$ cat config.mk
export PLATFORM = asap7
export DESIGN_NAME = hex_display_scan_ctrl
export DESIGN_NICKNAME = d
export VERILOG_FILES = /design/src/rtl/hex_disp_pkg.sv /design/src/rtl/hex_to_7seg.sv /design/src/rtl/hex_display_scan_ctrl.sv
export SDC_FILE = /design/constraint.sdc
export NUM_CORES = 1
export LEC_CHECK = 0
export BUFFER_PORTS_ARGS = -buffer_cell BUFx3_ASAP7_75t_R
export CORE_UTILIZATION = 60
export CORNER = BC
export CTS_BUF_LIST = BUFx4_ASAP7_75t_R
export DETAILED_ROUTE_END_ITERATION = 10
export PLACE_DENSITY = 0.91
export SYNTH_ARGS = -nofsm -noshare
export SYNTH_HDL_FRONTEND = slang
export SYNTH_SLANG_ARGS = --single-unit
$ cat constraint.sdc
# times in ps, capacitances in fF
create_clock -name clk -period 520 [get_ports clk]
set_input_delay 26 -clock clk [delete_from_list [all_inputs] [get_ports clk]]
set_output_delay 26 -clock clk [all_outputs]
set_load 5 [all_outputs]
$ cat src/rtl/hex_disp_pkg.sv
// Shared definitions for the hex display scan path: scan states, digit slot
// indices and the hex-to-7-segment lookup table (active-high, bit0=a .. bit6=g).
package hex_disp_pkg;

    typedef enum logic {
        BLANK = 1'b0,
        SHOW  = 1'b1
    } scan_state_e;

    // Digit slot order on the enable bus: current pair first, previous pair after.
    localparam logic [1:0] DIG_B1 = 2'd0;
    localparam logic [1:0] DIG_B2 = 2'd1;
    localparam logic [1:0] DIG_A1 = 2'd2;
    localparam logic [1:0] DIG_A2 = 2'd3;

    localparam logic [6:0] SEG_TABLE [16] = '{
        7'h3F, 7'h06, 7'h5B, 7'h4F,
        7'h66, 7'h6D, 7'h7D, 7'h07,
        7'h7F, 7'h6F, 7'h77, 7'h7C,
        7'h39, 7'h5E, 7'h79, 7'h71
    };

    function automatic logic [3:0] digit_onehot(input logic [1:0] idx);
        return 4'b0001 << idx;
    endfunction

endpackage

$ cat src/rtl/hex_to_7seg.sv
// Combinational nibble to 7-segment decoder; one instance is shared by all
// four digits of the scanned display.
module hex_to_7seg
    import hex_disp_pkg::*;
(
    input  logic [3:0] nibble_i,
    output logic [6:0] seg_o
);

    assign seg_o = SEG_TABLE[nibble_i];

endmodule

$ cat src/rtl/hex_display_scan_ctrl.sv
// Four-digit hex display scanner: keeps the current and previous nibble pairs,
// accepts new pairs through a req/ack handshake and multiplexes one decoder.
module hex_display_scan_ctrl
    import hex_disp_pkg::*;
#(
    parameter int PRESCALE     = 4,
    parameter int BLANK_CYCLES = 1
) (
    input  logic       clk,
    input  logic       rst,
    input  logic       load_req,
    input  logic [3:0] num1,
    input  logic [3:0] num2,
    output logic       load_ack,
    output logic [3:0] an,
    output logic [6:0] seg
);

    localparam int CNT_MAX = (PRESCALE > BLANK_CYCLES) ? PRESCALE : BLANK_CYCLES;
    localparam int CNT_W   = (CNT_MAX > 1) ? $clog2(CNT_MAX) : 1;
    localparam logic [CNT_W-1:0] SHOW_LAST  = CNT_W'(PRESCALE - 1);
    localparam logic [CNT_W-1:0] BLANK_LAST = CNT_W'(BLANK_CYCLES - 1);

    scan_state_e      state_q, state_d;
    logic [1:0]       digit_q, digit_d;
    logic [CNT_W-1:0] cnt_q, cnt_d;
    logic             armed_q, armed_d;
    logic             load_ack_q, load_ack_d;
    logic [3:0]       b1_q, b1_d;
    logic [3:0]       b2_q, b2_d;
    logic [3:0]       a1_q, a1_d;
    logic [3:0]       a2_q, a2_d;

    logic             load_fire;
    logic [3:0]       digit_val;
    logic [6:0]       dec_seg;

    // Loads land only at the very start of a slot, so a SHOW phase never sees
    // its digit value change; armed blocks a held request from reloading.
    assign load_fire = (state_q == BLANK) && (cnt_q == '0) && load_req && armed_q;

    always_comb begin
        state_d    = state_q;
        digit_d    = digit_q;
        cnt_d      = cnt_q + CNT_W'(1);
        armed_d    = armed_q;
        load_ack_d = load_fire;
        b1_d       = b1_q;
        b2_d       = b2_q;
        a1_d       = a1_q;
        a2_d       = a2_q;

        case (state_q)
            BLANK: begin
                if (cnt_q == BLANK_LAST) begin
                    state_d = SHOW;
                    cnt_d   = '0;
                end
            end
            SHOW: begin
                if (cnt_q == SHOW_LAST) begin
                    state_d = BLANK;
                    cnt_d   = '0;
                    digit_d = digit_q + 2'd1;
                end
            end
            default: begin
                state_d = BLANK;
                cnt_d   = '0;
            end
        endcase

        if (load_fire) begin
            a1_d    = b1_q;
            a2_d    = b2_q;
            b1_d    = num1;
            b2_d    = num2;
            armed_d = 1'b0;
        end else if (!load_req) begin
            armed_d = 1'b1;
        end
    end

    always_ff @(posedge clk) begin
        if (rst) begin
            state_q    <= BLANK;
            digit_q    <= DIG_B1;
            cnt_q      <= '0;
            armed_q    <= 1'b1;
            load_ack_q <= 1'b0;
            b1_q       <= 4'h0;
            b2_q       <= 4'h0;
            a1_q       <= 4'h0;
            a2_q       <= 4'h0;
        end else begin
            state_q    <= state_d;
            digit_q    <= digit_d;
            cnt_q      <= cnt_d;
            armed_q    <= armed_d;
            load_ack_q <= load_ack_d;
            b1_q       <= b1_d;
            b2_q       <= b2_d;
            a1_q       <= a1_d;
            a2_q       <= a2_d;
        end
    end

    always_comb begin
        digit_val = b1_q;
        case (digit_q)
            DIG_B1:  digit_val = b1_q;
            DIG_B2:  digit_val = b2_q;
            DIG_A1:  digit_val = a1_q;
            DIG_A2:  digit_val = a2_q;
            default: digit_val = b1_q;
        endcase
    end

    hex_to_7seg u_dec (
        .nibble_i (digit_val),
        .seg_o    (dec_seg)
    );

    assign an       = (state_q == SHOW) ? digit_onehot(digit_q) : 4'b0000;
    assign seg      = (state_q == SHOW) ? dec_seg : 7'h00;
    assign load_ack = load_ack_q;

endmodule

==> reports/qor.csv, run 1 <==
stage,metric,value,unit
clock_network,worst skew pair latency,39,ps
logic_synthesis,proportion of synthesized chip area in sequential cells,30.6,%
logic_synthesis,Syn Inst Count,158,
drt,Routed WL per cell,1.57,µm
floorplanning,die span in x,8.04,µm
placed_design,Area after DPL,24.0,µm²
sta,Min Hold Slack,5.11,ps
setup_path,CP Capture Type,output pin,
drt,DRC,0,
power_and_ir_drop,Clk network pwr share,17.2,%
cells_and_area,fin cells,219,
grt,grt M3 use,15.2,%
floorplanning,total I/O pin count,23,
power_and_ir_drop,Leak,15.9,nW
logic_synthesis,mapped cell area,21.9,µm²
drt,DR WL M4,21,µm
drt,Initial DRT Pass Iterations,3,
grt,largest net degree at the start of global routing,24,
sta,Worst Skew,2.29,ps
power_and_ir_drop,share of power burned in registers,40.9,%
clock_network,setup bufs post-CTS,0,
sta,final slew viol count,0,
sta,post-route setup TNS,0,ps
placed_design,DP Wirelength,274,µm
flow_run,Max-Cap Viols,0,
logic_synthesis,post-synthesis compound-gate area fraction,35.1,%
setup_path,CP Class,reg -> out,
drt,remaining antenna violation count,0,
setup_path,CP startpoint,digit_q[0],
logic_synthesis,Mean Syn Cell Area,0.139,µm²
power_and_ir_drop,Pint,0.000149,W
drt,DRT Wirelength,344,µm
cells_and_area,# diodes,0,
drt,M3 routed WL,179,µm
drt,M2 Wirelength,133,µm
sta,Tmin final,306,ps
power_and_ir_drop,Sw Share,32.3,%
cells_and_area,layout cell share with drive strength beyond 1,57.7,%
grt,global route overflow,0,
sta,Final Setup Violations,0,
clock_network,clock buffer depth,2,
placed_design,Port Buf Inserts,22,
power_and_ir_drop,P_sw,0.0000710,W
clock_network,CTS tree,done,
logic_synthesis,Yosys reg bits,23,
power_and_ir_drop,Max VDD drop,0.00249,V
grt,vias in the first global route,1377,
logic_synthesis,"count leader, synth",OA211x2,
logic_synthesis,asr flop ratio synth,0,%
logic_synthesis,number of synthesis warnings,1,
sta,max_slew headroom,59.4,%
logic_synthesis,Yosys cell types,30,
cells_and_area,Layout Nets,187,
clock_network,H-tree lvl count,1,
placed_design,dpl ws,259,ps
min_path,Hold Startpoint,load_req,
power_and_ir_drop,Gate power share,41.9,%
grt,M2 Usage GRT,13.9,%
logic_synthesis,"top cells by count, synth","24 x OA211x2, 23 x DFFHQNx1, 14 x INVx1, 13 x NAND2x1, 11 x AND2x2",
logic_synthesis,Synth area leader,DFFHQNx1,
grt,busiest grt layer,M3,
clock_network,CTS sink cnt,23,
sta,f_max,3.27,GHz
logic_synthesis,Yosys top cell area share,30.6,%
cells_and_area,final instance area,24.4,µm²
clock_network,Worst-path clk slew,18,ps
grt,M4 capacity usage during global routing,2.01,%
logic_synthesis,Post-Syn Nets,169,
floorplanning,initial core utilization,61.5,%
clock_network,CTS Buf Count,3,
sta,RSZ-0062 raised after global routing,no,
setup_path,Worst EP arrival,280,ps
logic_synthesis,XOR/XNOR Fraction of Synth Area,2.20,%
setup_path,Critical Path Start Type,register,
sta,final worst slack,214,ps
setup_path,worst path required time,494,ps
drt,Via Count,1425,
setup_path,CP max FO,15,
logic_synthesis,Simple-Gate Fraction of Synth Area,23.1,%
floorplanning,Vert. Die Dim,8.04,µm
sta,part of the cycle the worst path needs,58.9,%
logic_synthesis,post-synthesis adder-cell area fraction,0.600,%
min_path,Min-Delay Path Class,in -> reg,
floorplanning,die area,64.6,µm²
logic_synthesis,"Primary FF master, synth",DFFHQNx1,
sta,Final Hold Fails,0,
clock_network,hold buffer count at cts,0,
clock_network,CTS root buf,BUFx4,
drt,vias per inst,6.51,
grt,first-pass GRT wire length,599,µm
floorplanning,core box area,35.6,µm²
power_and_ir_drop,Power per Cell Area,9000,nW/µm²
floorplanning,FP Rows,22,
sta,Worst Max-Slew Pin Slew,130,ps
setup_path,Reg-to-Reg Start,cnt_q[0],
grt,gr usage total,6.92,%
cells_and_area,Area Overhead vs Synth,11.7,%
placed_design,Final Wtd Congestion,0.487,
logic_synthesis,largest family of logic cells by synthesized area,compound AO/OA/AOI/OAI gates,
clock_network,post-cts resize count,0,
drt,1st-iter DRT viols,25,
status,outcome,finished clean,
placed_design,placed insts,215,
logic_synthesis,top post-synthesis cells by area,"DFFHQNx1 31%, OA211x2 13%, AO211x2 11%",
cell usage in the layout, fill, tap and decap left out:
| cell | netlist | routed |
|---|---|---|
| AND2x2 | 11 | 11 |
| AND2x4 | 3 | 3 |
| AND3x1 | 4 | 4 |
| AND4x2 | 1 | 1 |
| AO211x2 | 10 | 10 |
| AO21x1 | 2 | 2 |
| AO22x1 | 1 | 1 |
| AO22x2 | 1 | 1 |
| AOI211x1 | 6 | 6 |
| BUFx3 | 2 | 22 |
| BUFx4 | 0 | 4 |
| DFFHQNx1 | 23 | 23 |
| INVx1 | 14 | 14 |
| INVx2 | 1 | 1 |
| INVx4 | 1 | 1 |
| MAJx2 | 1 | 1 |
| NAND2x1 | 13 | 13 |
| NAND2x2 | 1 | 1 |
| NOR2x1 | 2 | 2 |
| NOR3x1 | 1 | 1 |
| OA211x2 | 24 | 24 |
| OA21x2 | 8 | 8 |
| OA221x2 | 1 | 1 |
| OR2x2 | 8 | 8 |
| OR3x1 | 5 | 5 |
| OR3x4 | 1 | 1 |
| OR4x1 | 3 | 3 |
| XNOR2x2 | 2 | 2 |
| XOR2x2 | 1 | 1 |
kinds of logic after synthesis:
group | after synthesis
AOI/OAI and AO/OA | 53
and+or+nand+nor | 53
buffers and inverters | 25
DFF | 23
xor gates and xnor gates | 3
adders and majority gates | 1
power by group through the flow:
stage / Combinational, W / Sequential, W / Clock [W]
5_1_grt: 0.0000955 / 0.0000905 / 0.0000398
6_report: 0.0000921 / 0.0000900 / 0.0000378
3_5_place_dp: 0.0000919 / 0.0000925 / 0
3_3_place_gp: 0.0000904 / 0.0000923 / 0
4_1_cts: 0.0000922 / 0.0000901 / 0.0000381
2_1_floorplan: 0.0000786 / 0.0000913 / 0
sequential cells by signal (all words and copies together), names as in the netlist:
| name | flops |
|---|---|
| b2_q | 4 |
| armed_q | 1 |
| cnt_q | 2 |
| b1_q | 4 |
| load_ack | 1 |
| digit_q | 2 |
| state_q | 1 |
| a1_q | 4 |
| a2_q | 4 |
per-stage QoR:
step / util, % / total power, W
final: 68.6 / 0.000220
after global routing: 68.6 / 0.000226
after CTS: 68.6 / 0.000220
after detailed placement: 67.5 / 0.000184
after global placement: 67.5 / 0.000183
after floorplan: - / 0.000170
worst paths after layout:
kind | to | slack, ps | cells after the start
worst max-delay path | seg[3] | 214 | 6
worst min register to register | cnt_q[0] | 51 | 1
worst max register to register | b1_q[1] | 322 | 4
worst min-delay path | armed_q | 5 | 3
per-layer routing:
metal	part of all wire (%)	up-vias
M1	-	599
M2	39	761
M3	52	56
M4	6.1	9
M5	2.9	0
M6	0	0
M7	0	-
critical path, cell delays in order (launching register included):
cell and delay (ps):
DFFHQNx1 79, INVx4 33, AOI211x1 33, OR4x1 35, OA21x2 19, OA211x2 21
BUFx3 17
layout make-up:
class,instances,area (µm²)
Clock buffer,4,0.408
Fill cell,193,11.2
Tap cell,44,1.28
Sequential cell,23,6.71
Inverter,16,0.758
Timing Repair Buffer,22,1.92
Multi-Input combinational cell,110,13.4
Power figures use the tool's default switching activity.
==> inputs of run 2 (changes only) <==
--- a/config.mk
+++ b/config.mk
@@ -6,11 +6,11 @@
 export NUM_CORES = 1
 export LEC_CHECK = 0
 export BUFFER_PORTS_ARGS = -buffer_cell BUFx3_ASAP7_75t_R
-export CORE_UTILIZATION = 60
+export CORE_UTILIZATION = 54
 export CORNER = BC
 export CTS_BUF_LIST = BUFx4_ASAP7_75t_R
 export DETAILED_ROUTE_END_ITERATION = 10
-export PLACE_DENSITY = 0.91
+export PLACE_DENSITY = 0.87
 export SYNTH_ARGS = -nofsm -noshare
 export SYNTH_HDL_FRONTEND = slang
 export SYNTH_SLANG_ARGS = --single-unit
==> constraint.sdc (replaced) <==
# times in ps, capacitances in fF
create_clock -name clk -period 250 [get_ports clk]
set_input_delay 12.5 -clock clk [delete_from_list [all_inputs] [get_ports clk]]
set_output_delay 12.5 -clock clk [all_outputs]
set_load 5 [all_outputs]
==> run 2 against run 1 <==
  * First-iteration DRC count rose by 110%
  * Clock power rose by 110%
  * Global-route usage fell by 0.47 points
  * Combinational power rose by 110%
  * Die area rose by 8.3%
  * Count of clock-buffer cells in the layout did not move
  * Hold slack got worse by 1.7 ps
  * Design area rose by 5.4%
  * Cell count rose by 6.8%
  * Critical path depth rose by 1
  * Register-to-register slack got worse by 240 ps
  * Via count rose by 2.3%
  * Critical endpoint is now seg[0]
  * Highest routed layer unchanged
==> reports/qor.csv, run 2 (synthesis results as in run 1) <==
stage,metric,value,unit,change
status,outcome,finished clean,,
sta,Worst Skew,1.54,ps,-0.751 ps
drt,1st-iter DRT viols,52,,+110%
setup_path,worst path required time,238,ps,-257 ps
placed_design,Final Wtd Congestion,0.492,,+1.1%
setup_path,CP Capture Type,output pin,,
setup_path,slowest cell on the critical path,DFFHQNx1,,
cells_and_area,"commonest non-fill, non-tap cells in the layout","29 x BUFx3, 24 x OA211x2, 22 x DFFHQNx1",,
drt,DRC,0,,unchanged
clock_network,CTS root buf,BUFx4,,
drt,Via Count,1458,,+2.3%
power_and_ir_drop,Leak,17.7,nW,+11%
sta,Tmin final,247,ps,
floorplanning,die area,70.0,µm²,+8.3%
min_path,WHS Endpoint,b1_q[3],,
clock_network,H-tree lvl count,1,,unchanged
drt,DRT Wirelength,360,µm,+4.7%
drt,remaining antenna violation count,0,,unchanged
setup_path,Critical Path Max Stage Delay,44,ps,-35 ps
placed_design,Area after DPL,24.3,µm²,+1.3%
setup_path,FF-to-FF setup slack,82,ps,-239 ps
floorplanning,initial core utilization,55.8,%,-5.7 points
grt,largest net degree at the start of global routing,24,,unchanged
setup_path,Critical Path Start Type,register,,
setup_path,Reg-to-Reg Start,cnt_q[0],,
sta,part of the cycle the worst path needs,98.7,%,
setup_path,Worst EP arrival,234,ps,-46 ps
placed_design,dpl ws,33.5,ps,-226 ps
min_path,Min-Delay Path Class,in -> reg,,
drt,vias per inst,6.23,,-4.2%
cells_and_area,Layout Nets,200,,+7.0%
power_and_ir_drop,Power per Cell Area,17900,nW/µm²,+99%
setup_path,most used cell along the critical path,AO211x2,,
grt,vias in the first global route,1454,,+5.6%
sta,max_slew headroom,72.9,%,+13 points
clock_network,Worst-path clk slew,18,ps,about the same
sta,Final Setup Violations,0,,unchanged
setup_path,Buf/Inv on CP,2,,unchanged
cells_and_area,"most common cell after layout, fill and taps aside",BUFx3,,
floorplanning,core box area,39.2,µm²,+10%
sta,f_max,4.05,GHz,
drt,Initial DRT Pass Iterations,4,,+1
sta,Worst Max-Slew Pin Slew,86.6,ps,-43.1 ps
setup_path,FF-to-FF path depth,5,,+1
placed_design,placed insts,220,,+2.3%
setup_path,CP Cell Sequence,BUFx6f -> AND2x2 -> AO211x2 -> AO211x2 -> AO21x1 -> AND4x2 -> BUFx4f,,
drt,M3 routed WL,197,µm,+10%
min_path,Hold Startpoint,num1[3],,
drt,M2 Wirelength,134,µm,+0.75%
clock_network,CTS sink cnt,23,,unchanged
sta,Final Hold Fails,0,,unchanged
drt,DR WL M4,22,µm,+4.8%
sta,final worst slack,3.26,ps,-211 ps
floorplanning,die span in x,8.37,µm,+4.1%
clock_network,clock buffer depth,2,,unchanged
setup_path,FF-to-FF End,b1_q[1],,
sta,RSZ-0062 raised after global routing,yes,,
cells_and_area,fin cells,234,,+6.8%
placed_design,DP Wirelength,271,µm,-1.3%
min_path,hold depth,3,,unchanged
placed_design,Port Buf Inserts,22,,unchanged
cells_and_area,final instance area,25.7,µm²,+5.4%
flow_run,Max-Cap Viols,0,,unchanged
grt,global route overflow,0,,unchanged
floorplanning,total I/O pin count,23,,unchanged
clock_network,CTS tree,done,,
setup_path,Top Family by Delay on Critical Path,compound AO/OA/AOI/OAI gates,,
sta,final slew viol count,0,,unchanged
cells_and_area,layout cell share with drive strength beyond 1,61.2,%,+3.5 points
grt,first-pass GRT wire length,608,µm,+1.5%
setup_path,CP max FO,13,,-2
setup_path,CP Class,reg -> out,,
setup_path,CP startpoint,digit_q[0],,
clock_network,worst skew pair latency,39,ps,about the same
floorplanning,FP Rows,23,,+4.5%
floorplanning,Vert. Die Dim,8.37,µm,+4.1%
cells_and_area,# diodes,0,,unchanged
cells_and_area,Area Overhead vs Synth,17.7,%,
drt,Routed WL per cell,1.54,µm,-2.1%
sta,post-route setup TNS,0,ps,unchanged
grt,gr usage total,6.45,%,-0.47 points
clock_network,CTS Buf Count,3,,unchanged
power_and_ir_drop,Max VDD drop,0.00496,V,+99%
run 2: report_power, final:
| part | switching, W | total (W) | internal (W) |
|---|---|---|---|
| registers | 0.0000181 | 0.000187 | 0.000168 |
| clock network | 0.0000403 | 0.0000786 | 0.0000384 |
| logic | 0.0000908 | 0.000197 | 0.000106 |
| total | 0.000149 | 0.000462 | 0.000313 |
run 2: worst max path at each step:
stage               endpoint  cells past startpoint
detailed placement    seg[3]                      6
CTS                   seg[3]                      6
global placement      seg[3]                      6
finish                seg[0]                      7
floorplan             seg[3]                      6
global route          seg[5]                      7
run 2: layer usage:
layer | up-vias | part of all wire [%] | track usage, %
M6 | 0 | 0 | 0
M7 | - | 0 | 0
M3 | 57 | 55 | 14.1
M5 | 0 | 1.4 | 1.72
M4 | 11 | 6.1 | 1.94
M2 | 765 | 37 | 13.4
M1 | 625 | - | -
run 2: cell type report:
class                           count  area, µm²
Fill cell                         189       13.5
Inverter                           16      0.802
Timing Repair Buffer               34       3.06
Tap cell                           46       1.34
Sequential cell                    23       6.72
Clock buffer                        4      0.408
Multi-Input combinational cell    110       13.4
Timing Repair inverter              1     0.0583
run 2: stage by stage:
step / total power, W / utilization [%] / hold WS, ps
6_report: 0.000462 / 65.6 / 3.38
5_1_grt: 0.000475 / 65.6 / 2.52
3_3_place_gp: 0.000380 / 62.1 / 34.0
2_1_floorplan: 0.000353 / - / 23.5
3_5_place_dp: 0.000383 / 62.1 / 34.3
4_1_cts: 0.000459 / 63.8 / 2.94
run 2: what timing repair did:
item | in CTS | in global routing
setup buffers | 1 | 6
endpoints found under the hold margin | 2 | 0
endpoints found under the setup margin | 6 | 5
hold buffers | 2 | 0
gates cloned | 0 | 1
resized for setup | 3 | 5
pin swaps | 0 | 5
run 2: worst min-delay path, delay by kind of cell:
family / cells / cell delay, ps
buffers and inverters: 2 / 22
AOI/OAI and AO/OA: 1 / 21
==> inputs of run 3 (changes only) <==
--- a/config.mk
+++ b/config.mk
@@ -6,11 +6,10 @@
 export NUM_CORES = 1
 export LEC_CHECK = 0
 export BUFFER_PORTS_ARGS = -buffer_cell BUFx3_ASAP7_75t_R
-export CORE_UTILIZATION = 54
+export CORE_UTILIZATION = 52
 export CORNER = BC
-export CTS_BUF_LIST = BUFx4_ASAP7_75t_R
 export DETAILED_ROUTE_END_ITERATION = 10
-export PLACE_DENSITY = 0.87
+export PLACE_DENSITY = 0.84
 export SYNTH_ARGS = -nofsm -noshare
 export SYNTH_HDL_FRONTEND = slang
 export SYNTH_SLANG_ARGS = --single-unit
==> run 3 against run 2 <==
  * Routed wire length decreased by 2.2%
  * Critical path depth did not move
  * Setup slack got worse by 2.3 ps
  * Maximum frequency decreased by 0.94%
  * Sequential share of layout area rose by 0.48 points
  * Via count rose by 2.3%
  * Clock skew increased by 1.0 ps
  * Power decreased by 3.4%
  * Sequential power about the same
==> reports/qor.csv, run 3 (synthesis results as in run 1) <==
stage,metric,value,unit,change
placed_design,Port Buf Inserts,22,,unchanged
sta,RSZ-0062 raised after global routing,yes,,
floorplanning,FP Rows,23,,unchanged
setup_path,Critical Path Max Stage Delay,55,ps,+11 ps
clock_network,CTS sink cnt,23,,unchanged
cells_and_area,"commonest non-fill, non-tap cells in the layout","24 x OA211x2, 22 x BUFx3, 21 x DFFHQNx1",,
cells_and_area,# diodes,0,,unchanged
setup_path,CP Cell Sequence,BUFx6f -> AND2x2 -> AO211x2 -> AO22x2 -> OR3x1 -> OA211x2 -> BUFx4f,,
clock_network,CTS Buf Count,3,,unchanged
cells_and_area,Area Overhead vs Synth,15.8,%,
cells_and_area,layout cell share with drive strength beyond 1,60.7,%,-0.51 points
setup_path,Critical Path Start Type,register,,
drt,vias per inst,6.51,,+4.5%
placed_design,DP Wirelength,282,µm,+4.0%
grt,global route overflow,0,,unchanged
drt,Initial DRT Pass Iterations,2,,-2
grt,vias in the first global route,1452,,-0.14%
floorplanning,total I/O pin count,23,,unchanged
sta,f_max,4.01,GHz,-0.94%
sta,part of the cycle the worst path needs,99.6,%,+0.94 points
drt,Via Count,1491,,+2.3%
drt,1st-iter DRT viols,49,,-5.8%
power_and_ir_drop,Leak,17.2,nW,-2.6%
placed_design,placed insts,221,,+0.45%
clock_network,CTS root buf,BUFx2,,
floorplanning,core box area,39.9,µm²,+1.7%
sta,Tmin final,249,ps,+2.35 ps
drt,remaining antenna violation count,0,,unchanged
status,outcome,finished clean,,
power_and_ir_drop,Max VDD drop,0.00495,V,-0.17%
cells_and_area,Layout Nets,195,,-2.5%
cells_and_area,"most common cell after layout, fill and taps aside",OA211x2,,
setup_path,CP Capture Type,output pin,,
setup_path,CP Class,reg -> out,,
setup_path,Worst EP arrival,237,ps,+2 ps
grt,first-pass GRT wire length,607,µm,-0.16%
floorplanning,die span in x,8.49,µm,+1.4%
grt,largest net degree at the start of global routing,24,,unchanged
setup_path,worst path required time,238,ps,about the same
sta,Worst Max-Slew Pin Slew,88.0,ps,+1.32 ps
sta,Final Hold Fails,0,,unchanged
min_path,Min-Delay Path Class,in -> reg,,
clock_network,CTS tree,done,,
drt,DRC,0,,unchanged
floorplanning,initial core utilization,54.8,%,-0.94 points
sta,Min Hold Slack,6.27,ps,+2.89 ps
placed_design,dpl ws,40.2,ps,+6.71 ps
flow_run,Max-Cap Viols,0,,unchanged
setup_path,CP max FO,7,,-6
sta,final worst slack,0.912,ps,-2.35 ps
cells_and_area,fin cells,229,,-2.1%
drt,DRT Wirelength,352,µm,-2.2%
floorplanning,Vert. Die Dim,8.49,µm,+1.4%
drt,M3 routed WL,187,µm,-5.1%
setup_path,slowest cell on the critical path,DFFHQNx2,,
clock_network,H-tree lvl count,1,,unchanged
sta,Final Setup Violations,0,,unchanged
power_and_ir_drop,Power per Cell Area,17600,nW/µm²,-1.9%
grt,gr usage total,6.47,%,+0.018 points
power_and_ir_drop,total power,0.000446,W,-3.4%
drt,M2 Wirelength,130,µm,-3.0%
floorplanning,die area,72.0,µm²,+2.9%
clock_network,Worst-path clk slew,26,ps,+8 ps
sta,Worst Skew,2.55,ps,+1.01 ps
clock_network,clock buffer depth,2,,unchanged
drt,DR WL M4,25,µm,+14%
drt,Routed WL per cell,1.54,µm,about the same
clock_network,worst skew pair latency,35,ps,-4 ps
sta,post-route setup TNS,0,ps,unchanged
sta,final slew viol count,0,,unchanged
placed_design,Final Wtd Congestion,0.509,,+3.3%
sta,max_slew headroom,72.5,%,-0.41 points
run 3: cell types whose count changed in the layout (fill, tap and decap cells not counted), moves of 2 or more:
cell / change
BUFx3: -7
BUFx2: +4
BUFx4: -4
BUFx6f: +2
run 3: cell type report:
type | instances | area (µm²)
clock buffers | 4 | 0.292
fillers | 185 | 14.6
inverters | 16 | 0.758
multi-input cells | 110 | 13.4
flip-flops and latches | 23 | 6.74
well taps | 46 | 1.34
repair buffers | 30 | 2.86
run 3: metrics by stage:
step	util (%)	instance area, µm²
2_1_floorplan	-	21.9
3_3_place_gp	61.2	24.4
3_5_place_dp	61.2	24.4
4_1_cts	62.7	25.0
5_1_grt	63.5	25.3
6_report	63.5	25.3
run 3: power breakdown:
group / internal, W / total [W] / switching (W) / leakage (nW)
registers: 0.000168 / 0.000186 / 0.0000183 / 3.79
clock network: 0.0000215 / 0.0000610 / 0.0000395 / 0.174
logic: 0.000108 / 0.000199 / 0.0000913 / 13.2
run 3: layer usage:
layer  part of all wire, %  global-route usage [%]  up-vias
M7                       0                       0        -
M6                       0                       0        0
M5                     2.3                    2.13        0
M4                     7.1                    1.91       11
M3                      53                    14.5       59
M2                      37                    12.6      806
M1                       -                       -      615
run 3: final timing paths:
check                           startpoint       end  slack (ps)  cells past startpoint
worst max-delay path            digit_q[0]    seg[5]         0.9                      7
worst max register to register    cnt_q[0]   b2_q[1]          77                      5
worst min-delay path               num1[3]   b1_q[3]           6                      3
worst min register to register    cnt_q[0]  cnt_q[0]          53                      1
run 3: worst max-delay path, delay by kind of cell, from the launching register on:
kind	cells	cell delay (ps)
and+or+nand+nor	2	38
buffers and inverters	2	36
AOI/OAI and AO/OA	3	71
DFF	1	55
run 3: what timing repair did:
| action | in CTS | in global routing |
|---|---|---|
| setup buffers | 0 | 2 |
| gates resized for setup | 5 | 5 |
| endpoints found under the hold margin | 2 | 0 |
| pin swaps | 0 | 4 |
| hold buffers | 2 | 0 |
| endpoints found under the setup margin | 3 | 5 |
